<file path="config.mk">
export PLATFORM = asap7
export DESIGN_NAME = cep_dct_engine
export DESIGN_NICKNAME = d
export VERILOG_FILES = /design/src/rtl/cep_dct_engine.sv
export SDC_FILE = /design/constraint.sdc
export NUM_CORES = 2
export LEC_CHECK = 0
export CAP_MARGIN = 20
export CORE_UTILIZATION = 25
export CORNER = TC
export CTS_BUF_LIST = BUFx16f_ASAP7_75t_R
export CTS_CLUSTER_SIZE = 12
export DETAILED_ROUTE_END_ITERATION = 10
export DONT_BUFFER_PORTS = 1
export GPL_TIMING_DRIVEN = 1
export PLACE_DENSITY = 0.39
export SKIP_LAST_GASP = 1
export SYNTH_ARGS = -nofsm -noshare
export SYNTH_HDL_FRONTEND = slang
export SYNTH_SLANG_ARGS = --single-unit
</file>
<file path="constraint.sdc">
# times in ps, capacitances in fF
create_clock -name clk -period 2930 [get_ports clk]
set_clock_uncertainty 10 [all_clocks]
set_input_delay 879 -clock clk [delete_from_list [all_inputs] [get_ports clk]]
set_output_delay 879 -clock clk [all_outputs]
set_load 0.5 [all_outputs]
</file>
<file path="src/rtl/cep_dct_engine.sv">
// Cepstrum DCT engine: c[k] = sum_n cof[k*mel_num+n] * mel[n] per frame, FP32 datapath.
// Define CEP_LIFTER_EN to scale each c[k] by lifter[k] before it is written.
module cep_dct_engine #(
  parameter int DATA_WIDTH = 32,
  parameter int MEL_W      = 6,
  parameter int CEP_W      = 7,
  parameter int FRAME_W    = 7,
  parameter int MUL_LAT    = 1,
  parameter int ADD_LAT    = 1
) (
  input  logic                     clk,
  input  logic                     rst_n,
  input  logic                     start,
  input  logic [CEP_W-1:0]         cep_num,
  input  logic [MEL_W-1:0]         mel_num,
  input  logic                     frame_clr,
  output logic                     busy,
  output logic                     done,
  output logic [MEL_W-1:0]         mel_rd_addr,
  input  logic [DATA_WIDTH-1:0]    mel_data_in,
  output logic [CEP_W+MEL_W-1:0]   cof_rd_addr,
  input  logic [DATA_WIDTH-1:0]    cof_data_in,
`ifdef CEP_LIFTER_EN
  input  logic [DATA_WIDTH-1:0]    lift_data_in,
  output logic [CEP_W-1:0]         lift_rd_addr,
`endif
  output logic                     cep_wr_en,
  output logic [FRAME_W+CEP_W-1:0] cep_wr_addr,
  output logic [DATA_WIDTH-1:0]    cep_data_out,
  output logic [FRAME_W-1:0]       frame_num
);

  typedef enum logic [2:0] {
    S_IDLE,
    S_FETCH,
    S_MUL,
    S_ADD,
`ifdef CEP_LIFTER_EN
    S_LFETCH,
    S_LMUL,
`endif
    S_WRITE,
    S_DONE
  } state_t;

  localparam logic [7:0] MUL_LAST = 8'(MUL_LAT - 1);
  localparam logic [7:0] ADD_LAST = 8'(ADD_LAT - 1);

  // Round-to-nearest-even packing; m carries the hidden bit at [23]. Denormals flush to zero.
  function automatic logic [31:0] fp_pack(input logic s, input logic signed [9:0] e,
                                          input logic [23:0] m, input logic g, input logic st);
    logic [24:0]        r;
    logic signed [9:0]  e_r;
    logic [22:0]        frac;
    r    = {1'b0, m} + {24'd0, (g & (st | m[0]))};
    e_r  = r[24] ? e + 10'sd1 : e;
    frac = r[24] ? r[23:1] : r[22:0];
    if (e_r <= 10'sd0)   return {s, 31'd0};
    if (e_r >= 10'sd255) return {s, 8'hff, 23'd0};
    return {s, e_r[7:0], frac};
  endfunction

  function automatic logic [31:0] fp_mul(input logic [31:0] a, input logic [31:0] b);
    logic [47:0]       p;
    logic signed [9:0] e;
    logic              s;
    s = a[31] ^ b[31];
    if (a[30:23] == 8'd0 || b[30:23] == 8'd0)   return {s, 31'd0};
    if (a[30:23] == 8'hff || b[30:23] == 8'hff) return {s, 8'hff, 23'd0};
    p = {24'd0, 1'b1, a[22:0]} * {24'd0, 1'b1, b[22:0]};
    e = $signed({2'b00, a[30:23]}) + $signed({2'b00, b[30:23]}) - 10'sd127;
    if (p[47]) return fp_pack(s, e + 10'sd1, p[47:24], p[23], |p[22:0]);
    return fp_pack(s, e, p[46:23], p[22], |p[21:0]);
  endfunction

  function automatic logic [31:0] fp_add(input logic [31:0] a, input logic [31:0] b);
    logic [31:0]       x, y;
    logic [7:0]        d;
    logic [26:0]       mx, my;
    logic [27:0]       sum;
    logic signed [9:0] e;
    if (a[30:23] == 8'd0) return b;
    if (b[30:23] == 8'd0) return a;
    if (a[30:0] < b[30:0]) begin
      x = b;
      y = a;
    end else begin
      x = a;
      y = b;
    end
    if (x[30:23] == 8'hff) return x;
    d  = x[30:23] - y[30:23];
    mx = {1'b1, x[22:0], 3'b000};
    my = {1'b1, y[22:0], 3'b000};
    // Align the smaller operand, folding shifted-out bits into the sticky bit.
    if (d > 8'd26) my = 27'd1;
    else
      for (int i = 0; i < 26; i++)
        if (8'(i) < d) my = {1'b0, my[26:2], my[1] | my[0]};
    e = $signed({2'b00, x[30:23]});
    if (x[31] == y[31]) sum = {1'b0, mx} + {1'b0, my};
    else                sum = {1'b0, mx} - {1'b0, my};
    if (sum == 28'd0) return 32'd0;
    if (sum[27]) begin
      sum = {1'b0, sum[27:2], sum[1] | sum[0]};
      e   = e + 10'sd1;
    end else begin
      for (int i = 0; i < 26; i++)
        if (!sum[26]) begin
          sum = sum << 1;
          e   = e - 10'sd1;
        end
    end
    return fp_pack(x[31], e, sum[26:3], sum[2], |sum[1:0]);
  endfunction

  state_t                   state_q, state_d;
  logic [7:0]               lat_cnt;
  logic [CEP_W-1:0]         cep_num_q, k_q;
  logic [MEL_W-1:0]         mel_num_q, n_q;
  logic [CEP_W+MEL_W-1:0]   cof_addr_q;
  logic                     mul_en, add_en, term_end, accept, degen;
  logic                     term_last, k_last;
  logic [DATA_WIDTH-1:0]    mul_a, mul_b, add_a, mul_out, acc, wr_value;
  logic [DATA_WIDTH-1:0]    mul_p [MUL_LAT];
  logic [DATA_WIDTH-1:0]    add_p [ADD_LAT];

  assign mul_out     = mul_p[MUL_LAT-1];
  assign acc         = add_p[ADD_LAT-1];
  assign term_last   = (n_q == mel_num_q - 1'b1);
  assign k_last      = (k_q == cep_num_q - 1'b1);
  assign mel_rd_addr = n_q;
  assign cof_rd_addr = cof_addr_q;
  // The accumulator is seeded with +0.0 through the adder operand at n=0 of every k.
  assign add_a       = (n_q == '0) ? '0 : acc;

`ifdef CEP_LIFTER_EN
  assign lift_rd_addr = k_q;
  assign wr_value     = mul_out;
`else
  assign wr_value     = acc;
`endif

  always_comb begin
    mul_a = mel_data_in;
    mul_b = cof_data_in;
`ifdef CEP_LIFTER_EN
    if (state_q == S_LMUL) begin
      mul_a = acc;
      mul_b = lift_data_in;
    end
`endif
  end

  always_comb begin
    state_d  = state_q;
    mul_en   = 1'b0;
    add_en   = 1'b0;
    term_end = 1'b0;
    accept   = 1'b0;
    degen    = 1'b0;
    case (state_q)
      S_IDLE: begin
        if (start) begin
          if (cep_num != '0 && mel_num != '0) begin
            accept  = 1'b1;
            state_d = S_FETCH;
          end else begin
            degen = 1'b1;
          end
        end
      end
      S_FETCH: state_d = S_MUL;
      S_MUL: begin
        mul_en = 1'b1;
        if (lat_cnt == MUL_LAST) state_d = S_ADD;
      end
      S_ADD: begin
        add_en = 1'b1;
        if (lat_cnt == ADD_LAST) begin
          term_end = 1'b1;
`ifdef CEP_LIFTER_EN
          state_d  = term_last ? S_LFETCH : S_FETCH;
`else
          state_d  = term_last ? S_WRITE : S_FETCH;
`endif
        end
      end
`ifdef CEP_LIFTER_EN
      S_LFETCH: state_d = S_LMUL;
      S_LMUL: begin
        mul_en = 1'b1;
        if (lat_cnt == MUL_LAST) state_d = S_WRITE;
      end
`endif
      S_WRITE: state_d = k_last ? S_DONE : S_FETCH;
      S_DONE:  state_d = S_IDLE;
      default: state_d = S_IDLE;
    endcase
  end

  // Control, counters and registered outputs
  always_ff @(posedge clk) begin
    if (!rst_n) begin
      state_q      <= S_IDLE;
      lat_cnt      <= '0;
      cep_num_q    <= '0;
      mel_num_q    <= '0;
      k_q          <= '0;
      n_q          <= '0;
      cof_addr_q   <= '0;
      frame_num    <= '0;
      busy         <= 1'b0;
      done         <= 1'b0;
      cep_wr_en    <= 1'b0;
      cep_wr_addr  <= '0;
      cep_data_out <= '0;
    end else begin
      state_q   <= state_d;
      lat_cnt   <= (state_d != state_q) ? 8'd0 : lat_cnt + 8'd1;
      busy      <= (state_d != S_IDLE);
      done      <= (state_q == S_DONE) | degen;
      cep_wr_en <= (state_q == S_WRITE);
      if (state_q == S_IDLE && frame_clr) frame_num <= '0;
      if (accept) begin
        cep_num_q  <= cep_num;
        mel_num_q  <= mel_num;
        k_q        <= '0;
        n_q        <= '0;
        cof_addr_q <= '0;
      end
      if (term_end) begin
        cof_addr_q <= cof_addr_q + 1'b1;
        n_q        <= term_last ? '0 : n_q + 1'b1;
      end
      if (state_q == S_WRITE) begin
        cep_wr_addr  <= {frame_num, k_q};
        cep_data_out <= wr_value;
        k_q          <= k_q + 1'b1;
      end
      if (state_q == S_DONE) frame_num <= frame_num + 1'b1;
    end
  end

  // Multiplier pipeline: advances only while mul_en, so its output holds between uses
  always_ff @(posedge clk) begin
    if (mul_en) begin
      mul_p[0] <= fp_mul(mul_a, mul_b);
      for (int i = 1; i < MUL_LAT; i++) mul_p[i] <= mul_p[i-1];
    end
  end

  // Adder pipeline: last stage is the accumulator
  always_ff @(posedge clk) begin
    if (!rst_n) begin
      for (int i = 0; i < ADD_LAT; i++) add_p[i] <= '0;
    end else if (add_en) begin
      add_p[0] <= fp_add(add_a, mul_out);
      for (int i = 1; i < ADD_LAT; i++) add_p[i] <= add_p[i-1];
    end
  end

endmodule
</file>
Yosys cells after proc, flatten, opt, wreduce, memory -nomap -nowiden

Memory sizes are Yosys's and may differ from the RTL's.
Cells that the tools add are included.

Register bits: 106
Bits in latches: 0
RAM bits: 64
ROM bits: 0
Output and inout bits: 75
Memories: 2

Add/sub/neg operators: 45
$mul: 1
Divide/modulo/power cells: 0
Magnitude comparators: 34
Eq/ne operators: 12
Shift-type cells: 0
Muxes and demuxes: 748
Bitwise operators: 35
Reductions and logical operators: 23

Memories:

| memory | words | width | read ports | clocked after memory_dff | write ports | RTL line | text |
|---|---|---|---|---|---|---|---|
| add_p  | 1     | 32    | 1          | 0                        | 1           | 126      | `logic [DATA_WIDTH-1:0] add_p [ADD_LAT];` |
| mul_p  | 1     | 32    | 1          | 0                        | 1           | 125      | `logic [DATA_WIDTH-1:0] mul_p [MUL_LAT];` |

Operator list:

| cell                    | count |
|---|---|
| $mux W27                | 390 |
| $mux W10                | 211 |
| $mux W32                | 41 |
| $sub A10 B2 Y10 const B | 25 |
| $mux W28                | 6 |
| $mux W1                 | 81 |
| $lt A5 B8 Y1 const A    | 10 |
| $add A24 B1 Y25         | 3 |
| $mux W23                | 3 |
| $lt A4 B8 Y1 const A    | 8 |
| $mul A24 B24 Y48        | 1 |
| $logic_not A8 Y1        | 5 |
| $lt A3 B8 Y1 const A    | 4 |
| $reduce_or A32 Y1       | 1 |
| $lt A31 B31 Y1          | 1 |
| $add A10 B2 Y10 const B | 3 |
| $ge A10 B9 Y1 const B   | 3 |
| $le A10 B1 Y1 const B   | 3 |
| $or A1 B1 Y1            | 30 |
| $add A27 B27 Y28        | 1 |
| $logic_not A28 Y1       | 1 |
| $mux W7                 | 4 |
| $sub A27 B27 Y28        | 1 |
| $mux W13                | 2 |
| other kinds (39)        | 60 |

Logic depth before layout (Yosys ltp)

Depth in word-level cells: 495
Depth in mapped cells: 79
Mapped depth without buffers: 74

Worst setup path before layout

No wires, ideal clock.

Kind: input to register
Start point: input mel_data_in[0]
End point: memory mul_p[0][2]
Setup time: 20.1 ps
Data arrival time: 3090.5 ps
Slack: -190.6 ps
Stages on the path: 79
Buffers on the path: 6
Path through: BUFx2 BUFx2 BUFx2 BUFx2 AND2x2 FAx1 INVx1 FAx1 AND2x2 AO21x1 AO22x1 AO32x1 XOR2x2 XOR2x2 FAx1 FAx1 FAx1 MAJx2 [43 not listed] AND3x1 BUFx2 AND2x2 XNOR2x2 AND3x1 AND4x1 AO221x1 OA21x2 AO21x1 AO21x1 BUFx2 INVx1 NAND2x1 AO21x1 OR3x1 OA211x2 OA222x2 OAI22x1

Word-level cells in the longest chain between the ends: 20
Elaborated cells on any way between the ends: 54

RTL lines:

| item                 | RTL line | text |
|---|---|---|
| start, declared      | 20       | `input logic [DATA_WIDTH-1:0] mel_data_in,` |
| $mul A24 B24 Y48 (*) | 70       | `p = {24'd0, 1'b1, a[22:0]} * {24'd0, 1'b1, b[22:0]};` |
| $reduce_or A23 Y1    | 72       | `if (p[47]) return fp_pack(s, e + 10'sd1, p[47:24], p[23], \|p[22:0]);` |
| $or A1 B1 Y1         | 55       | `r = {1'b0, m} + {24'd0, (g & (st \| m[0]))};` |
| $and A1 B1 Y1        | 55       |  |
| $add A24 B1 Y25      | 55       |  |
| $mux W10             | 56       | `e_r = r[24] ? e + 10'sd1 : e;` |
| $ge A10 B9 Y1        | 59       | `if (e_r >= 10'sd255) return {s, 8'hff, 23'd0};` |
| $mux W1 (2 in a row) | 59       |  |
| [3 not listed]       | -        |  |
| $mux W1              | 247      | `if (mul_en) begin` |
| $mux W32             | 60       | `return {s, e_r[7:0], frac};` |
| $mux W32             | 59       |  |
| $mux W32             | 72       |  |
| $mux W32 (*)         | 73       | `return fp_pack(s, e, p[46:23], p[22], \|p[21:0]);` |
| $mux W32 (*)         | 70       |  |
| $mux W32 (*)         | 69       | `if (a[30:23] == 8'hff \|\| b[30:23] == 8'hff) return {s, 8'hff, 23'd0};` |
| $mux W32 (*)         | 247      |  |
| end, declared        | 125      |  |

Every way passes the cells marked *; elsewhere a longest branch is shown, timed or not. The select of a mux whose other input is x is not followed.

Worst setup path in the final report

Start point: input mel_data_in[4]
End point: memory mul_p[0][1]

Same word-level chain as after synthesis.

==> flow_summary.json <==
{
  "status": "finished, final reports clean",
  "worstSetupPathType": "input port to flop",
  "async_flop_share": 0,
  "period_share": 0.991,
  "worst_margin_slew_ps": 252,
  "remaining_drc_errors": 0,
  "worst_hold_startpoint": "add_p[0][19]$_SDFFCE_PN0P_",
  "cts_tree": "built",
  "hold-worst-slack_ps": 56.6,
  "start_util": 0.251,
  "routed_wirelength_mm": 24.2,
  "htree_levels": 4,
  "synthesis.yosys.warnings": 1,
  "dominantRegCellSynth": "DFFHQNx1_ASAP7_75t_R",
  "hold_path.class": "flop to flop",
  "synth-seq-area-share": 0.0649,
  "most-common-layout-cells": "1025 x INVx1_ASAP7_75t_R, 796 x AND2x2_ASAP7_75t_R, 479 x FAx1_ASAP7_75t_R",
  "design.portCount": 156,
  "cpMaxStageDelayCell": "FAx1_ASAP7_75t_R",
  "wl_per_cell_um": 3.31,
  "clkLatencyLatePin_ps": 67,
  "rows": 204,
  "finalMaxSlewViolations": 0,
  "ctsHoldBuffers": 0,
  "unrepaired_setup_endpoints_after_global_routing": "true",
  "numPlacedInstances": 7295,
  "r2r-end": "add_p[0][17]$_SDFFCE_PN0P_",
  "crit_start_category": "input port",
  "grt_first_pass_wirelength_mm": 35.2,
  "flow.area_growth_from_synthesis_pct": 0.861,
  "post_synth_instance_area_um2": 764,
  "cp_top_family": "adder cells",
  "clk_pin_slew_ps": 13,
  "postSynthCellCount": 6952,
  "final_layout_size_suffix_gt1_frac": 0.365,
  "clockBufferDepth": 2,
  "grt_pass1_vias": 55368,
  "core_mm2": 0.00304,
  "m3_length_mm": 12.2,
  "layout_commonest_cell": "INVx1_ASAP7_75t_R",
  "fmax_ghz": 0.345,
  "timing.final.crit_period_ps": 2903,
  "number_of_detailed_routing_iterations_run_before_antenna_repair": 4,
  "gpl.final_weighted_congestion": 0.595,
  "r2r_setup_slack_ps": 105,
  "synthDistinctLibCells": 61,
  "timing.max_cap.violations": 0,
  "critical-path-max-stage-delay_ps": 57,
  "setup_viol": 0,
  "finalHoldViolCount": 0,
  "place.port_buffers": 0,
  "stdcell_count": 7333,
  "synth_nets": 7512,
  "wl_m2_mm": 10.0,
  "postRouteAntennaNets": 0,
  "dieArea_mm2": 0.00328,
  "synth.ff_latch_count": 170,
  "wl_m4_mm": 1.61,
  "insertedDiodeCount": 0,
  "critPathMaxFanout": 24,
  "root_buffer": "BUFx16f_ASAP7_75t_R",
  "critical_path.reg2reg.startpoint": "mel_rd_addr[0]$_SDFFE_PN0P_",
  "horizontal_die_dimension_um": 57.3,
  "clock_sink_count": 170,
  "maxSlewHeadroom": 0.213,
  "r2r_cells": 57,
  "grt_usage": 0.0860,
  "crit_top_cell": "MAJx2_ASAP7_75t_R",
  "critical_path.endpoint_type": "flop",
  "fillerInstances": 14137,
  "timing.critical_path.buf_inv": 6,
  "layout.nets": 7266,
  "cts_buffers": 17,
  "grt_max_degree": 90,
  "postSynthAreaPerCell_um2": 0.110,
  "data_arrival_time_of_the_critical_path_ps": 2933,
  "dp_hpwl_mm": 19.7,
  "hold_path_end": "add_p[0][19]$_SDFFCE_PN0P_",
  "grt-ovfl-total": 0,
  "crit_required_ps": 2961,
  "die_height_um": 57.3,
  "dr_total_vias": 61831,
  "drt-vias-per-instance": 8.43,
  "layout.core_utilization": 0.253,
  "hold_path_depth": 1,
  "initialDrtViolationCount": 1444
}
-- layer usage --
layer / vias up / track usage
M7: - / 0
M6: 2 / 0
M5: 4 / 0.00926
M4: 255 / 0.0174
M3: 2901 / 0.182
M2: 36479 / 0.205
M1: 22190 / -
-- layout make-up --
class	count	area, µm²	area share
inverters	1028	45.1	0.0585
repair buffers	163	14.5	0.0188
flip-flops and latches	170	49.6	0.0643
multi-input cells	5326	637	0.826
clock inverters	14	1.20	0.00155
well taps	614	17.9	0.0232
clock buffers	18	5.77	0.00749
-- state kept, by name, indices dropped and copies added (netlist names) --
register      cells
add_p            32
cep_data_out     32
mul_p            32
cep_wr_addr      14
cof_rd_addr      13
lat_cnt           8
cep_num_q         7
frame_num         7
k_q               7
mel_num_q         6
mel_rd_addr       6
state_q           3
busy              1
cep_wr_en         1
done              1
-- cell families (layout without fill, tap and decap cells) --
group                      after synthesis  after routing  share of synthesized area
AOI/OAI and AO/OA                     1830           1830                      0.292
xor gates and xnor gates               462            462                     0.0971
adders and majority gates              597            597                      0.148
buffers and inverters                 1456           1223                      0.103
DFF                                    170            170                     0.0649
and+or+nand+nor                       2437           2437                      0.295
-- per-stage QoR --
stage	TNS, ps	instance area, µm²	setup slack [ps]
floorplan	-1083	767	-77.3
global placement	-773	763	-42.5
detailed placement	-1098	763	-53.4
CTS	0	770	11.2
global route	-1012	771	-52.1
finish	0	771	27.4
-- synth_stat cells, types with 195 or more instances --
cell type	instances	area [µm²]
NOR2x1_ASAP7_75t_R	195	17.1
OR3x1_ASAP7_75t_R	288	25.2
AND3x1_ASAP7_75t_R	265	23.2
FAx1_ASAP7_75t_R	479	97.8
BUFx2_ASAP7_75t_R	360	26.2
INVx1_ASAP7_75t_R	1027	44.9
OA211x2_ASAP7_75t_R	209	24.4
AND2x2_ASAP7_75t_R	800	70.0
NAND2x1_ASAP7_75t_R	386	33.8
XNOR2x2_ASAP7_75t_R	321	51.5
AO21x1_ASAP7_75t_R	453	39.6
OA21x2_ASAP7_75t_R	308	31.4
-- how the worst max path moves through the flow --
stage / start / to / slack [ps] / depth (start not counted)
detailed placement: cof_data_in[2] / mul_p[0][11]$_SDFFCE_PP0P_ / -53 / 73
global placement: cof_data_in[2] / mul_p[0][11]$_SDFFCE_PP0P_ / -43 / 73
floorplan: mel_data_in[1] / mul_p[0][2]$_SDFFCE_PP0P_ / -77 / 78
global route: cof_data_in[2] / mul_p[0][11]$_SDFFCE_PP0P_ / -52 / 73
finish: mel_data_in[4] / mul_p[0][1]$_SDFFCE_PP0P_ / 27 / 72
CTS: cof_data_in[2] / mul_p[0][11]$_SDFFCE_PP0P_ / 11 / 73
-- what timing repair did --
| action | in CTS | in global routing |
|---|---|---|
| setup buffers | 0 | 6 |
| endpoints found under the setup margin | 0 | 31 |
| gates resized for setup | 0 | 12 |
Power is left out: the tool's default activity adds up to more than one toggle a clock period on the data nets, which glitch-free logic cannot reach.
